<file path="config.mk">
export PLATFORM = asap7
export DESIGN_NAME = dsec_feeder
export DESIGN_NICKNAME = d
export VERILOG_FILES = /design/src/rtl/dsec_feeder.sv
export SDC_FILE = /design/constraint.sdc
export NUM_CORES = 1
export LEC_CHECK = 0
export BUFFER_PORTS_ARGS = -buffer_cell BUFx2_ASAP7_75t_R
export CAP_MARGIN = 30
export CORE_UTILIZATION = 45
export CORNER = WC
export CTS_BUF_LIST = BUFx16f_ASAP7_75t_R
export CTS_CLUSTER_SIZE = 30
export DETAILED_ROUTE_END_ITERATION = 7
export GPL_TIMING_DRIVEN = 0
export PLACE_DENSITY_LB_ADDON = 0.25
export SLEW_MARGIN = 20
export SYNTH_ARGS = -nofsm -noshare
export SYNTH_HDL_FRONTEND = slang
export SYNTH_SLANG_ARGS = --single-unit
</file>
<file path="constraint.sdc">
# times in ps, capacitances in fF
create_clock -name i_clk -period 430 [get_ports i_clk]
set_input_delay 21.5 -clock i_clk [delete_from_list [all_inputs] [get_ports i_clk]]
set_output_delay 21.5 -clock i_clk [all_outputs]
set_load 2 [all_outputs]
</file>
<file path="src/rtl/dsec_feeder.sv">
// dsec_feeder: packs 32-bit host word pairs into 64-bit blocks, tags key blocks, queues them for dsec.
// Latency: second half-word at edge t -> in_valid pulse for cycle t+1..t+2 when rdy is high at t+1.
// Backpressure: host_ready drops while the FIFO holds DEPTH blocks; optional zero-pad via DSEC_FEEDER_ZERO_PAD_EN.

module dsec_feeder_fifo #(
  parameter int W     = 65,
  parameter int DEPTH = 4
) (
  input  logic                       i_clk,
  input  logic                       i_rst,
  input  logic                       i_push,
  input  logic [W-1:0]               i_push_dat,
  input  logic                       i_pop,
  output logic [W-1:0]               o_head_dat,
  output logic [$clog2(DEPTH+1)-1:0] o_count
);
  localparam int PW = $clog2(DEPTH);
  localparam int CW = $clog2(DEPTH+1);

  logic [W-1:0]  r_mem [DEPTH];
  logic [PW-1:0] r_wr_ptr;
  logic [PW-1:0] r_rd_ptr;
  logic [CW-1:0] r_count;

  always_ff @(posedge i_clk) begin
    if (i_rst) begin
      r_wr_ptr <= '0;
      r_rd_ptr <= '0;
      r_count  <= '0;
      for (int i = 0; i < DEPTH; i++) r_mem[i] <= '0;
    end else begin
      if (i_push) begin
        r_mem[r_wr_ptr] <= i_push_dat;
        r_wr_ptr        <= r_wr_ptr + PW'(1);
      end
      if (i_pop) r_rd_ptr <= r_rd_ptr + PW'(1);
      case ({i_push, i_pop})
        2'b10:   r_count <= r_count + CW'(1);
        2'b01:   r_count <= r_count - CW'(1);
        default: r_count <= r_count;
      endcase
    end
  end

  assign o_head_dat = r_mem[r_rd_ptr];
  assign o_count    = r_count;
endmodule

module dsec_feeder #(
  parameter int KEY_WORDS = 3,
  parameter int DEPTH     = 4
) (
  input  logic        i_clk,
  input  logic        i_rst,
  input  logic        i_cfg_start,
  input  logic [31:0] i_host_data,
  input  logic        i_host_valid,
  input  logic        i_host_last,
  output logic        o_host_ready,
  output logic [63:0] o_data_in,
  output logic        o_key_config,
  output logic        o_in_valid,
  input  logic        i_rdy,
  output logic        o_err
);
  localparam int CW  = $clog2(DEPTH+1);
  localparam int KCW = $clog2(2*KEY_WORDS+1);
  localparam logic [KCW-1:0] KEY_LAST = KCW'(2*KEY_WORDS-1);

  typedef enum logic [1:0] {ST_IDLE, ST_KEY, ST_DATA} state_t;

  typedef struct packed {
    logic        key;
    logic [63:0] blk;
  } blk_t;

  state_t         r_state;
  logic [KCW-1:0] r_key_cnt;
  logic           r_half_vld;
  logic [31:0]    r_half;
  logic           r_err;
  logic           r_in_valid;
  logic [63:0]    r_data_in;
  logic           r_key_config;

  logic           w_host_ready;
  logic           w_xfer;
  logic           w_pop;
  logic           w_push;
  blk_t           w_push_dat;
  blk_t           w_head;
  logic [CW-1:0]  w_count;
  logic           w_cfg_enter;

  assign w_host_ready = (r_state != ST_IDLE) && (w_count < CW'(DEPTH));
  assign w_xfer       = i_host_valid && w_host_ready;
  assign w_pop        = (w_count != '0) && i_rdy && !r_in_valid;
  // A cfg_start honoured in DATA takes precedence over any word accepted at the same edge.
  assign w_cfg_enter  = (r_state == ST_DATA) && i_cfg_start && !r_half_vld;

  always_comb begin
    w_push     = 1'b0;
    w_push_dat = '0;
    case (r_state)
      ST_KEY: begin
        if (w_xfer && !i_host_last && r_half_vld) begin
          w_push     = 1'b1;
          w_push_dat = '{key: 1'b1, blk: {r_half, i_host_data}};
        end
      end
      ST_DATA: begin
        if (w_xfer && !w_cfg_enter) begin
          if (r_half_vld) begin
            w_push     = 1'b1;
            w_push_dat = '{key: 1'b0, blk: {r_half, i_host_data}};
          end
`ifdef DSEC_FEEDER_ZERO_PAD_EN
          else if (i_host_last) begin
            w_push     = 1'b1;
            w_push_dat = '{key: 1'b0, blk: {i_host_data, 32'h0}};
          end
`endif
        end
      end
      default: begin
        w_push     = 1'b0;
        w_push_dat = '0;
      end
    endcase
  end

  dsec_feeder_fifo #(
    .W     ($bits(blk_t)),
    .DEPTH (DEPTH)
  ) u_fifo (
    .i_clk      (i_clk),
    .i_rst      (i_rst),
    .i_push     (w_push),
    .i_push_dat (w_push_dat),
    .i_pop      (w_pop),
    .o_head_dat (w_head),
    .o_count    (w_count)
  );

  always_ff @(posedge i_clk) begin
    if (i_rst) begin
      r_state    <= ST_IDLE;
      r_key_cnt  <= '0;
      r_half_vld <= 1'b0;
      r_half     <= '0;
      r_err      <= 1'b0;
    end else begin
      r_err <= 1'b0;
      case (r_state)
        ST_IDLE: begin
          if (i_cfg_start) begin
            r_state    <= ST_KEY;
            r_key_cnt  <= '0;
            r_half_vld <= 1'b0;
          end
        end
        ST_KEY: begin
          if (i_cfg_start) r_err <= 1'b1;
          if (w_xfer) begin
            if (i_host_last) begin
              r_err      <= 1'b1;
              r_half_vld <= 1'b0;
              r_key_cnt  <= '0;
              r_state    <= ST_IDLE;
            end else begin
              r_half_vld <= !r_half_vld;
              if (!r_half_vld) r_half <= i_host_data;
              if (r_key_cnt == KEY_LAST) begin
                r_key_cnt <= '0;
                r_state   <= ST_DATA;
              end else begin
                r_key_cnt <= r_key_cnt + KCW'(1);
              end
            end
          end
        end
        ST_DATA: begin
          if (w_cfg_enter) begin
            r_state    <= ST_KEY;
            r_key_cnt  <= '0;
            r_half_vld <= 1'b0;
          end else begin
            if (i_cfg_start) r_err <= 1'b1;
            if (w_xfer) begin
              if (r_half_vld) begin
                r_half_vld <= 1'b0;
              end else if (i_host_last) begin
`ifdef DSEC_FEEDER_ZERO_PAD_EN
                r_half_vld <= 1'b0;
`else
                r_err      <= 1'b1;
`endif
              end else begin
                r_half     <= i_host_data;
                r_half_vld <= 1'b1;
              end
            end
          end
        end
        default: r_state <= ST_IDLE;
      endcase
    end
  end

  // Issue only when the previous pulse has ended, giving at least one idle cycle between blocks.
  always_ff @(posedge i_clk) begin
    if (i_rst) begin
      r_in_valid   <= 1'b0;
      r_data_in    <= '0;
      r_key_config <= 1'b0;
    end else if (w_pop) begin
      r_in_valid   <= 1'b1;
      r_data_in    <= w_head.blk;
      r_key_config <= w_head.key;
    end else begin
      r_in_valid   <= 1'b0;
    end
  end

  assign o_host_ready = w_host_ready;
  assign o_data_in    = r_data_in;
  assign o_key_config = r_key_config;
  assign o_in_valid   = r_in_valid;
  assign o_err        = r_err;
endmodule

</file>
==> flow_metrics.tcl, run 1 <==
set metrics [dict create \
    timing.fmax_mhz 2240 \
    viasPerCell 7.63 \
    rows 86 \
    synth_area_sq_um 247 \
    ys_top_cells_by_count "372 x DFFHQNx1, 328 x OA211x2, 327 x BUFx2" \
    synth_cells 1857 \
    status "finished with violations" \
    clk_path_buf_depth 3 \
    start_kind "flip-flop" \
    clkLatencyLatePin_ps 108 \
    setup_violations 217 \
    core_area_sq_um 542 \
    power.total_w 0.00177 \
    clk_pin_slew_worst_paths_ps 25 \
    cp.required_ps 521 \
    setup_ws_ps -16.7 \
    dp_slack_ps -78.6 \
    synth.avg_cell_area_sq_um 0.133 \
    vias 17300 \
    hp-class "in -> reg" \
    nets 2121 \
    synth.most_common_cell "DFFHQNx1" \
    cts_buffers 21 \
    dieWidth_microns 25.4 \
    ys_ff_latch 372 \
    die_y_microns 25.4 \
    min_period_ps 447 \
    slew_headroom 0.658 \
    top_layer_used "M5" \
    dr.pass1.iters 4 \
    fill_cells 2667 \
    post-route-period-util 1.04 \
    dr_wl_m4_microns 524 \
    dp_hpwl_microns 4100 \
    cts_tree "done" \
    drive_gt1_frac 0.480 \
    grt-ovfl-total 0 \
    yosysSeqAreaShare 0.440 \
    start_util 0.455 \
    syn_to_final_growth_pct 17.1 \
    wirelength_microns 6040 \
    violations "negative setup slack" \
    first_iter_violations 316 \
    place_congestion 0.584 \
    rsz0062_at_grt "true" \
    p_per_area_nw_per_um2 6120 \
    cp-end-kind "flip-flop" \
    cts_root_buf "BUFx16f" \
    p_leak_nw 4590 \
    crit_type "reg -> reg" \
    final_hold_viol_count 0 \
    yosys_warnings 1 \
    yosys-top-cells-area "DFFHQNx1 44%, OA211x2 16%, BUFx2 9.7%" \
    cap_violations 0 \
    track_usage 0.107 \
    ios 106 \
    grt_pass1_vias 15400 \
    diodes 0 \
    holdWs_ps 2.39 \
    cp_max_fo 10 \
    slew_viol_final 0 \
    tightestPinTransition_ps 109 \
    drc 0 \
    wl_m2_microns 2310 \
    drt-wirelength-per-cell_microns 2.66 \
    clock_sinks 372 \
    async_reset_ff_frac 0 \
    synth_top_cell_area_share 0.440 \
    ys_types 34 \
    fin_util 0.533 \
    wl_m3_microns 3070 \
    synth_top_area_cell "DFFHQNx1" \
    clock_skew_ps 13.2 \
    drtAntennaViolNets 0 \
    portBuffers 105 \
    peakVddDrop_mv 2.89 \
    htree_levels 1 \
    synth_fp_nets 1895 \
    grt_max_degree 25 \
    die-area_sq_um 645 \
    crit_arrival_ps 538 \
    grt_pass1_wl_microns 8680 \
    ys.flop_type "DFFHQNx1" \
]
## path summary, 6_finish.rpt
kind | cells after the start | to | startpoint | slack (ps)
max | 8 | u_fifo.r_mem[1][47] | r_state[1] | -17
min | 3 | u_fifo.r_mem[1][6] | i_host_data[6] | 2
max reg2reg | 8 | u_fifo.r_mem[1][47] | r_state[1] | -17
min reg2reg | 1 | u_fifo.r_mem[1][40] | u_fifo.r_mem[1][40] | 77
## metrics by stage
step	instances	setup TNS, ps	instance area, sq um
floorplan	1857	0	247
global placement	2134	-11363	259
detailed placement	2134	-12025	259
CTS	2264	-1589	281
global route	2269	-3934	289
finish	2269	-1760	289
## cell usage in the layout, fill, tap and decap left out, types with 14 or more instances in the layout
| cell type | netlist | layout |
|---|---|---|
| BUFx2 | 327 | 429 |
| DFFHQNx1 | 372 | 372 |
| OA211x2 | 328 | 328 |
| NAND2x1 | 269 | 247 |
| INVx1 | 209 | 208 |
| OAI22x1 | 131 | 131 |
| OR3x1 | 75 | 74 |
| BUFx6f | 15 | 59 |
| BUFx12f | 4 | 47 |
| AO22x1 | 33 | 33 |
| BUFx3 | 23 | 25 |
| NAND2x2 | 1 | 23 |
| BUFx16f | 0 | 23 |
| BUFx4f | 3 | 14 |
## layer usage
| metal | track usage | vias up |
|---|---|---|
| M5 | 0.0158 | 0 |
| M4 | 0.0195 | 127 |
| M2 | 0.250 | 9665 |
| M7 | 0 | - |
| M1 | - | 6564 |
| M3 | 0.230 | 963 |
| M6 | 0 | 0 |
## report_power, final
part | leakage [nW] | switching (W) | internal [W]
Combinational | 3480 | 0.000158 | 0.000149
Clock | 178 | 0.000287 | 0.000297
Sequential | 937 | 0.00000805 | 0.000862
Total | 4590 | 0.000453 | 0.00131
## registers in the layout (all words and copies together), names as in the netlist
register / flops
r_half_vld: 1
r_state: 2
o_key_config: 1
o_in_valid: 1
r_key_cnt: 3
u_fifo.r_rd_ptr: 2
u_fifo.r_wr_ptr: 2
u_fifo.o_count: 3
u_fifo.r_mem: 260
o_err: 1
o_data_in: 64
r_half: 32
## timing repair
action                     CTS  global route
gates cloned                10            17
hold endpoints to repair    58             5
setup buffers               23            26
hold buffers                68             2
setup endpoints to repair  347           332
pin swaps                   32            55
gates resized for setup    159           150
## cell type report
class / instances / area [sq um] / share of cell area
multi-input combinational: 903 / 101 / 0.351
inverter: 210 / 9.27 / 0.0321
tap: 172 / 5.02 / 0.0174
buffer: 324 / 33.2 / 0.115
clock inverter: 14 / 1.02 / 0.00354
timing repair buffer: 251 / 23.1 / 0.0799
sequential: 372 / 108 / 0.376
clock buffer: 23 / 7.38 / 0.0256
## cell families (layout without fill, tap and decap cells)
logic type	after synthesis	after routing	synth area share
AOI/OAI and AO/OA	517	517	0.264
DFF	372	372	0.440
and+or+nand+nor	381	381	0.136
xor gates and xnor gates	5	5	0.00325
buffers and inverters	582	822	0.157
## critical path, stage by stage, from the launching register on
cell      delay, ps
DFFHQNx1         80
BUFx12           40
INVx5            12
OR3x2            67
AO211x2          57
BUFx12f          41
NAND2x2          44
BUFx6f           55
OAI22x1          23
(Power assumes the default switching activity.)
==> run 2, diff against run 1 <==
--- a/config.mk
+++ b/config.mk
@@ -5,6 +5,7 @@
 export SDC_FILE = /design/constraint.sdc
 export NUM_CORES = 1
 export LEC_CHECK = 0
+export ABC_AREA = 1
 export BUFFER_PORTS_ARGS = -buffer_cell BUFx2_ASAP7_75t_R
 export CAP_MARGIN = 30
 export CORE_UTILIZATION = 45
@@ -13,8 +14,10 @@
 export CTS_CLUSTER_SIZE = 30
 export DETAILED_ROUTE_END_ITERATION = 7
 export GPL_TIMING_DRIVEN = 0
+export HOLD_SLACK_MARGIN = 2.0
 export PLACE_DENSITY_LB_ADDON = 0.25
 export SLEW_MARGIN = 20
 export SYNTH_ARGS = -nofsm -noshare
 export SYNTH_HDL_FRONTEND = slang
 export SYNTH_SLANG_ARGS = --single-unit
+export TNS_END_PERCENT = 50
==> flow_metrics.tcl, run 2 <==
set metrics [dict create \
    status "finished with violations" \
    violations "negative setup slack" \
    nets 2058 \
    slew_headroom 0.382 \
    path_cells "INVx3 -> OAI21x1 -> NOR3x2 -> NAND2x2 -> BUFx6f -> NOR2x2 -> BUFx6f -> BUFx12f -> BUFx12f -> NAND3x1 -> OAI21x1" \
    rows 89 \
    async_reset_ff_frac 0 \
    yosys-top-cells-area "DFFHQNx1 41%, NAND3x1 16%, OAI21x1 13%" \
    min_to "u_fifo.r_mem[3][10]" \
    pwr-share-seq 0.509 \
    r2r_slack_ps -60 \
    wirelength_microns 6880 \
    cts_tree "done" \
    hp-start "i_host_data[10]" \
    stdcell_count 2212 \
    yosysSeqAreaShare 0.411 \
    grt_max_degree 24 \
    crit_arrival_ps 586 \
    p_sw_frac 0.255 \
    ys_ff_latch 372 \
    combPwrFrac 0.111 \
    clk_pin_slew_worst_paths_ps 25 \
    ys.flop_type "DFFHQNx1" \
    diodes 0 \
    multiInputGateArea_sq_um 148 \
    place_congestion 0.593 \
    grt_pass1_wl_microns 9930 \
    dp_hpwl_microns 4660 \
    slew_viol_final 0 \
    die_y_microns 26.2 \
    ff2ff_path_depth 11 \
    drc 0 \
    final_hold_viol_count 0 \
    cp.required_ps 526 \
    drt-wirelength-per-cell_microns 3.11 \
    clock_skew_ps 11.0 \
    die-area_sq_um 687 \
    tightestPinTransition_ps 198 \
    layout_common_cells "372 x DFFHQNx1, 300 x OAI21x1, 283 x BUFx2" \
    track_usage 0.119 \
    hold_depth 4 \
    peakVddDrop_mv 2.85 \
    min_period_ps 490 \
    clkLatencyLatePin_ps 106 \
    cts_root_buf "BUFx16f" \
    grtUsagem4 0.0221 \
    syn_to_final_growth_pct 20.9 \
    m3_usage 0.251 \
    dp_slack_ps -106 \
    grt_pass1_vias 16400 \
    cp-end-kind "flip-flop" \
    first_iter_violations 307 \
    top_register "u_fifo.r_mem" \
    portBuffers 72 \
    htree_levels 1 \
    synth.avg_cell_area_sq_um 0.147 \
    crit_slowest_cell "DFFHQNx1" \
    cp_max_fo 10 \
    ys_top_cells_by_count "372 x DFFHQNx1, 300 x OAI21x1, 262 x NAND3x1" \
    setup_violations 331 \
    yosys_warnings 1 \
    path_buf_inv 5 \
    synth_area_sq_um 264 \
    clock_sinks 372 \
    r2r_start "r_state[0]" \
    dr.pass1.iters 4 \
    synth_cells 1795 \
    final.setup.tns_ps -13561 \
    rsz0062_at_grt "true" \
    synth_top_cell_area_share 0.411 \
    p_sw_w 0.000420 \
    p_per_area_nw_per_um2 5160 \
    grt-ovfl-total 0 \
    final_common_cell "DFFHQNx1" \
    p_int_w 0.00122 \
    clk_path_buf_depth 3 \
    cts_buffers 22 \
    post-route-period-util 1.14 \
    dp.cells 2045 \
    cap_violations 0 \
    crit_family "buffers and inverters" \
    start_kind "flip-flop" \
    synth_fp_nets 1833 \
    dieWidth_microns 26.2 \
    hp-class "in -> reg" \
    ios 106 \
    grt.m2_usage 0.285 \
    power.total_w 0.00164 \
    regToRegEndpoint "u_fifo.r_mem[1][57]" \
    pwr-share-clk 0.380 \
    synth.most_common_cell "DFFHQNx1" \
    start_util 0.455 \
    synth_top_area_cell "DFFHQNx1" \
    drive_gt1_frac 0.367 \
    ys_types 30 \
    vias 18000 \
    seqCellArea_sq_um 108 \
    drtAntennaViolNets 0 \
    p_leak_nw 4550 \
    setup_ws_ps -60.2 \
    viasPerCell 8.15 \
    slowest_delay_ps 94 \
    busiest_layer "M2" \
    timing.fmax_mhz 2040 \
    fill_cells 2619 \
    largest_reg_flops 260 \
    crit_type "reg -> reg" \
    core_area_sq_um 580 \
]
==> run 2: metrics by stage <==
stage	area, sq um	util	hold WS [ps]
2_1_floorplan	264	-	49.9
6_report	319	0.550	6.62
4_1_cts	309	0.533	2.22
3_5_place_dp	274	0.473	74.7
3_3_place_gp	274	0.473	73.9
5_1_grt	319	0.550	4.59
==> run 2: kinds of logic after synthesis <==
kind of cell              Yosys count  share of synthesized area
DFF                               372                      0.411
buffers and inverters             314                     0.0827
and+or+nand+nor                   465                      0.228
xor gates and xnor gates            1                   0.000608
AOI/OAI and AO/OA                 643                      0.277
==> run 2: cell type report <==
type / count / share of cell area
plain buffers: 193 / 0.0722
multi-input cells: 1109 / 0.464
repair inverters: 1 / 0.000229
clock buffers: 26 / 0.0262
flip-flops and latches: 372 / 0.340
repair buffers: 200 / 0.0613
well taps: 178 / 0.0163
clock inverters: 12 / 0.00256
inverters: 121 / 0.0171
==> run 2: layer usage <==
metal	routed length, microns	share of wire
M7	3	0.00044
M6	1	0.00015
M5	156	0.023
M4	631	0.092
M3	3470	0.50
M2	2620	0.38
==> run 2: worst register-to-register path: stages (launching register included) <==
cell	delay, ps
DFFHQNx1	94
INVx3	31
OAI21x1	42
NOR3x2	48
NAND2x2	33
BUFx6f	33
NOR2x2	22
BUFx6f	39
BUFx12f	41
BUFx12f	42
NAND3x1	31
OAI21x1	23
==> run 2: repair_timing <==
action                     CTS  global route
pin swaps                    4             3
setup buffers               35             9
hold endpoints to repair   162             0
resized for setup          222            83
hold buffers                61             0
gates cloned                18             7
setup endpoints to repair  333           334
==> run 2: worst max path at each step <==
| stage | startpoint | endpoint | slack [ps] | cells past startpoint |
|---|---|---|---|---|
| 4_1_cts | r_state[1] | u_fifo.r_mem[1][0] | -45 | 12 |
| 6_report | r_state[0] | u_fifo.r_mem[1][57] | -60 | 11 |
| 3_5_place_dp | r_state[0] | u_fifo.r_mem[1][63] | -106 | 9 |
| 5_1_grt | r_state[0] | u_fifo.r_mem[2][40] | -71 | 11 |
| 3_3_place_gp | r_state[0] | u_fifo.r_mem[1][45] | -105 | 9 |
| 2_1_floorplan | r_state[0] | u_fifo.r_mem[1][14] | -37 | 9 |
==> run 2: power groups by stage <==
stage	Sequential (W)	Clock (W)	Combinational, W
after global placement	0.000864	0	0.000150
after floorplan	0.000862	0	0.000115
after detailed placement	0.000864	0	0.000150
after CTS	0.000837	0.000626	0.000175
after global routing	0.000837	0.000649	0.000188
final	0.000836	0.000625	0.000182
==> run 3, diff against run 2 <==
--- a/config.mk
+++ b/config.mk
@@ -11,11 +11,12 @@
 export CORE_UTILIZATION = 45
 export CORNER = WC
 export CTS_BUF_LIST = BUFx16f_ASAP7_75t_R
-export CTS_CLUSTER_SIZE = 30
+export CTS_CLUSTER_SIZE = 28
 export DETAILED_ROUTE_END_ITERATION = 7
 export GPL_TIMING_DRIVEN = 0
 export HOLD_SLACK_MARGIN = 2.0
 export PLACE_DENSITY_LB_ADDON = 0.25
+export SETUP_SLACK_MARGIN = 2.0
 export SLEW_MARGIN = 20
 export SYNTH_ARGS = -nofsm -noshare
 export SYNTH_HDL_FRONTEND = slang
==> flow_metrics.tcl, run 3 (same netlist as run 2, synthesis figures left out) <==
set metrics [dict create \
    final_area_sq_um 319 \
    clk_path_buf_depth 3 \
    setup_violations 331 \
    drc 0 \
    p_per_area_nw_per_um2 5160 \
    track_usage 0.119 \
    first_iter_violations 325 \
    p_int_w 0.00122 \
    viasPerCell 8.18 \
    dieWidth_microns 26.2 \
    dr.pass1.iters 4 \
    rows 89 \
    violations "negative setup slack" \
    place_congestion 0.593 \
    drive_gt1_frac 0.367 \
    final_common_cell "DFFHQNx1" \
    htree_levels 1 \
    hp-class "in -> reg" \
    p_sw_frac 0.255 \
    die_y_microns 26.2 \
    largest_reg_flops 260 \
    crit_arrival_ps 589 \
    cp.required_ps 526 \
    post-route-period-util 1.15 \
    grt_pass1_wl_microns 9930 \
    core_area_sq_um 580 \
    die-area_sq_um 687 \
    nets 2058 \
    clock_sinks 372 \
    drtAntennaViolNets 0 \
    start_kind "flip-flop" \
    p_sw_w 0.000420 \
    timing.fmax_mhz 2030 \
    dp_slack_ps -106 \
    ios 106 \
    drt-wirelength-per-cell_microns 3.11 \
    grt-ovfl-total 0 \
    r2r_start "r_state[0]" \
    cp-end-kind "flip-flop" \
    tightestPinTransition_ps 196 \
    setup_ws_ps -62.4 \
    clkLatencyLatePin_ps 107 \
    grt_max_degree 24 \
    layout_common_cells "372 x DFFHQNx1, 300 x OAI21x1, 282 x BUFx2" \
    dp_hpwl_microns 4660 \
    vias 18100 \
    grt_pass1_vias 16400 \
    cp_max_fo 10 \
    p_leak_nw 4540 \
    hp-start "i_host_data[19]" \
    start_util 0.455 \
    cts_buffers 22 \
    combPwrFrac 0.111 \
    min_period_ps 492 \
    wirelength_microns 6870 \
    pwr-share-seq 0.509 \
    fin_util 0.549 \
    portBuffers 72 \
    crit_type "reg -> reg" \
    slew_viol_final 0 \
    peakVddDrop_mv 2.86 \
    power.total_w 0.00164 \
    cap_violations 0 \
    rsz0062_at_grt "true" \
    cts_root_buf "BUFx16f" \
    slew_headroom 0.388 \
    placed_area_sq_um 274 \
    final_hold_viol_count 0 \
    syn_to_final_growth_pct 20.8 \
    pwr-share-clk 0.380 \
    cp-startpoint "r_state[0]" \
    top_register "u_fifo.r_mem" \
    clock_skew_ps 11.0 \
    cts_tree "done" \
    clk_pin_slew_worst_paths_ps 25 \
    status "finished with violations" \
    diodes 0 \
]
## run 3: changes by cell type in the layout (fill, tap and decap cells not counted)
cell     delta
BUFx6f      +2
BUFx12f     -1
BUFx2       -1
## run 3: worst paths after layout
check,end,slack [ps],cells past startpoint
max reg2reg,u_fifo.r_mem[1][57],-62,11
min reg2reg,u_fifo.r_mem[3][1],74,1
min,u_fifo.r_mem[3][19],5,4
max,u_fifo.r_mem[1][57],-62,11
## run 3: area by class of cell
type | count | area (sq um)
timing repair buffer | 200 | 19.5
fill | 2620 | 261
sequential | 372 | 108
multi-input combinational | 1109 | 148
buffer | 193 | 23.0
clock inverter | 12 | 0.816
tap | 178 | 5.19
timing repair inverter | 1 | 0.0729
inverter | 121 | 5.44
clock buffer | 26 | 8.34
## run 3: power groups by stage
stage	Sequential (W)	Combinational (W)	Clock, W
final	0.000837	0.000182	0.000625
after global routing	0.000837	0.000188	0.000649
after CTS	0.000837	0.000175	0.000626
after detailed placement	0.000864	0.000150	0
after global placement	0.000864	0.000150	0
after floorplan	0.000862	0.000115	0
## run 3: routing by layer
layer	vias to the layer above	global-route usage	wire, microns
M5	10	0.0177	159
M2	10400	0.285	2590
M1	6490	-	-
M7	-	0	6
M6	4	0	2
M3	1021	0.251	3460
M4	157	0.0221	655
## run 3: timing repair
action | CTS | global route
resized for setup | 222 | 85
hold buffers | 61 | 0
setup endpoints to repair | 333 | 332
pin swaps | 4 | 3
hold endpoints to repair | 162 | 0
setup buffers | 35 | 9
cloned | 18 | 7
## run 3: worst max-delay path: stages, from the launching register on
cell and delay, ps:
DFFHQNx1 95, INVx3 30, OAI21x1 42, NOR3x2 48, NAND2x2 32, BUFx6f 32, NOR2x2 20, BUFx6f 39
BUFx12f 39, BUFx12f 38, NAND3x1 27, OAI21x1 23
## run 3: through the flow
stage	TNS, ps	cells	hold slack, ps
4_1_cts	-7808	2197	2.22
3_3_place_gp	-28389	2045	73.9
6_report	-13660	2212	5.39
3_5_place_dp	-28373	2045	74.7
5_1_grt	-16818	2212	4.59
2_1_floorplan	-9076	1795	49.9
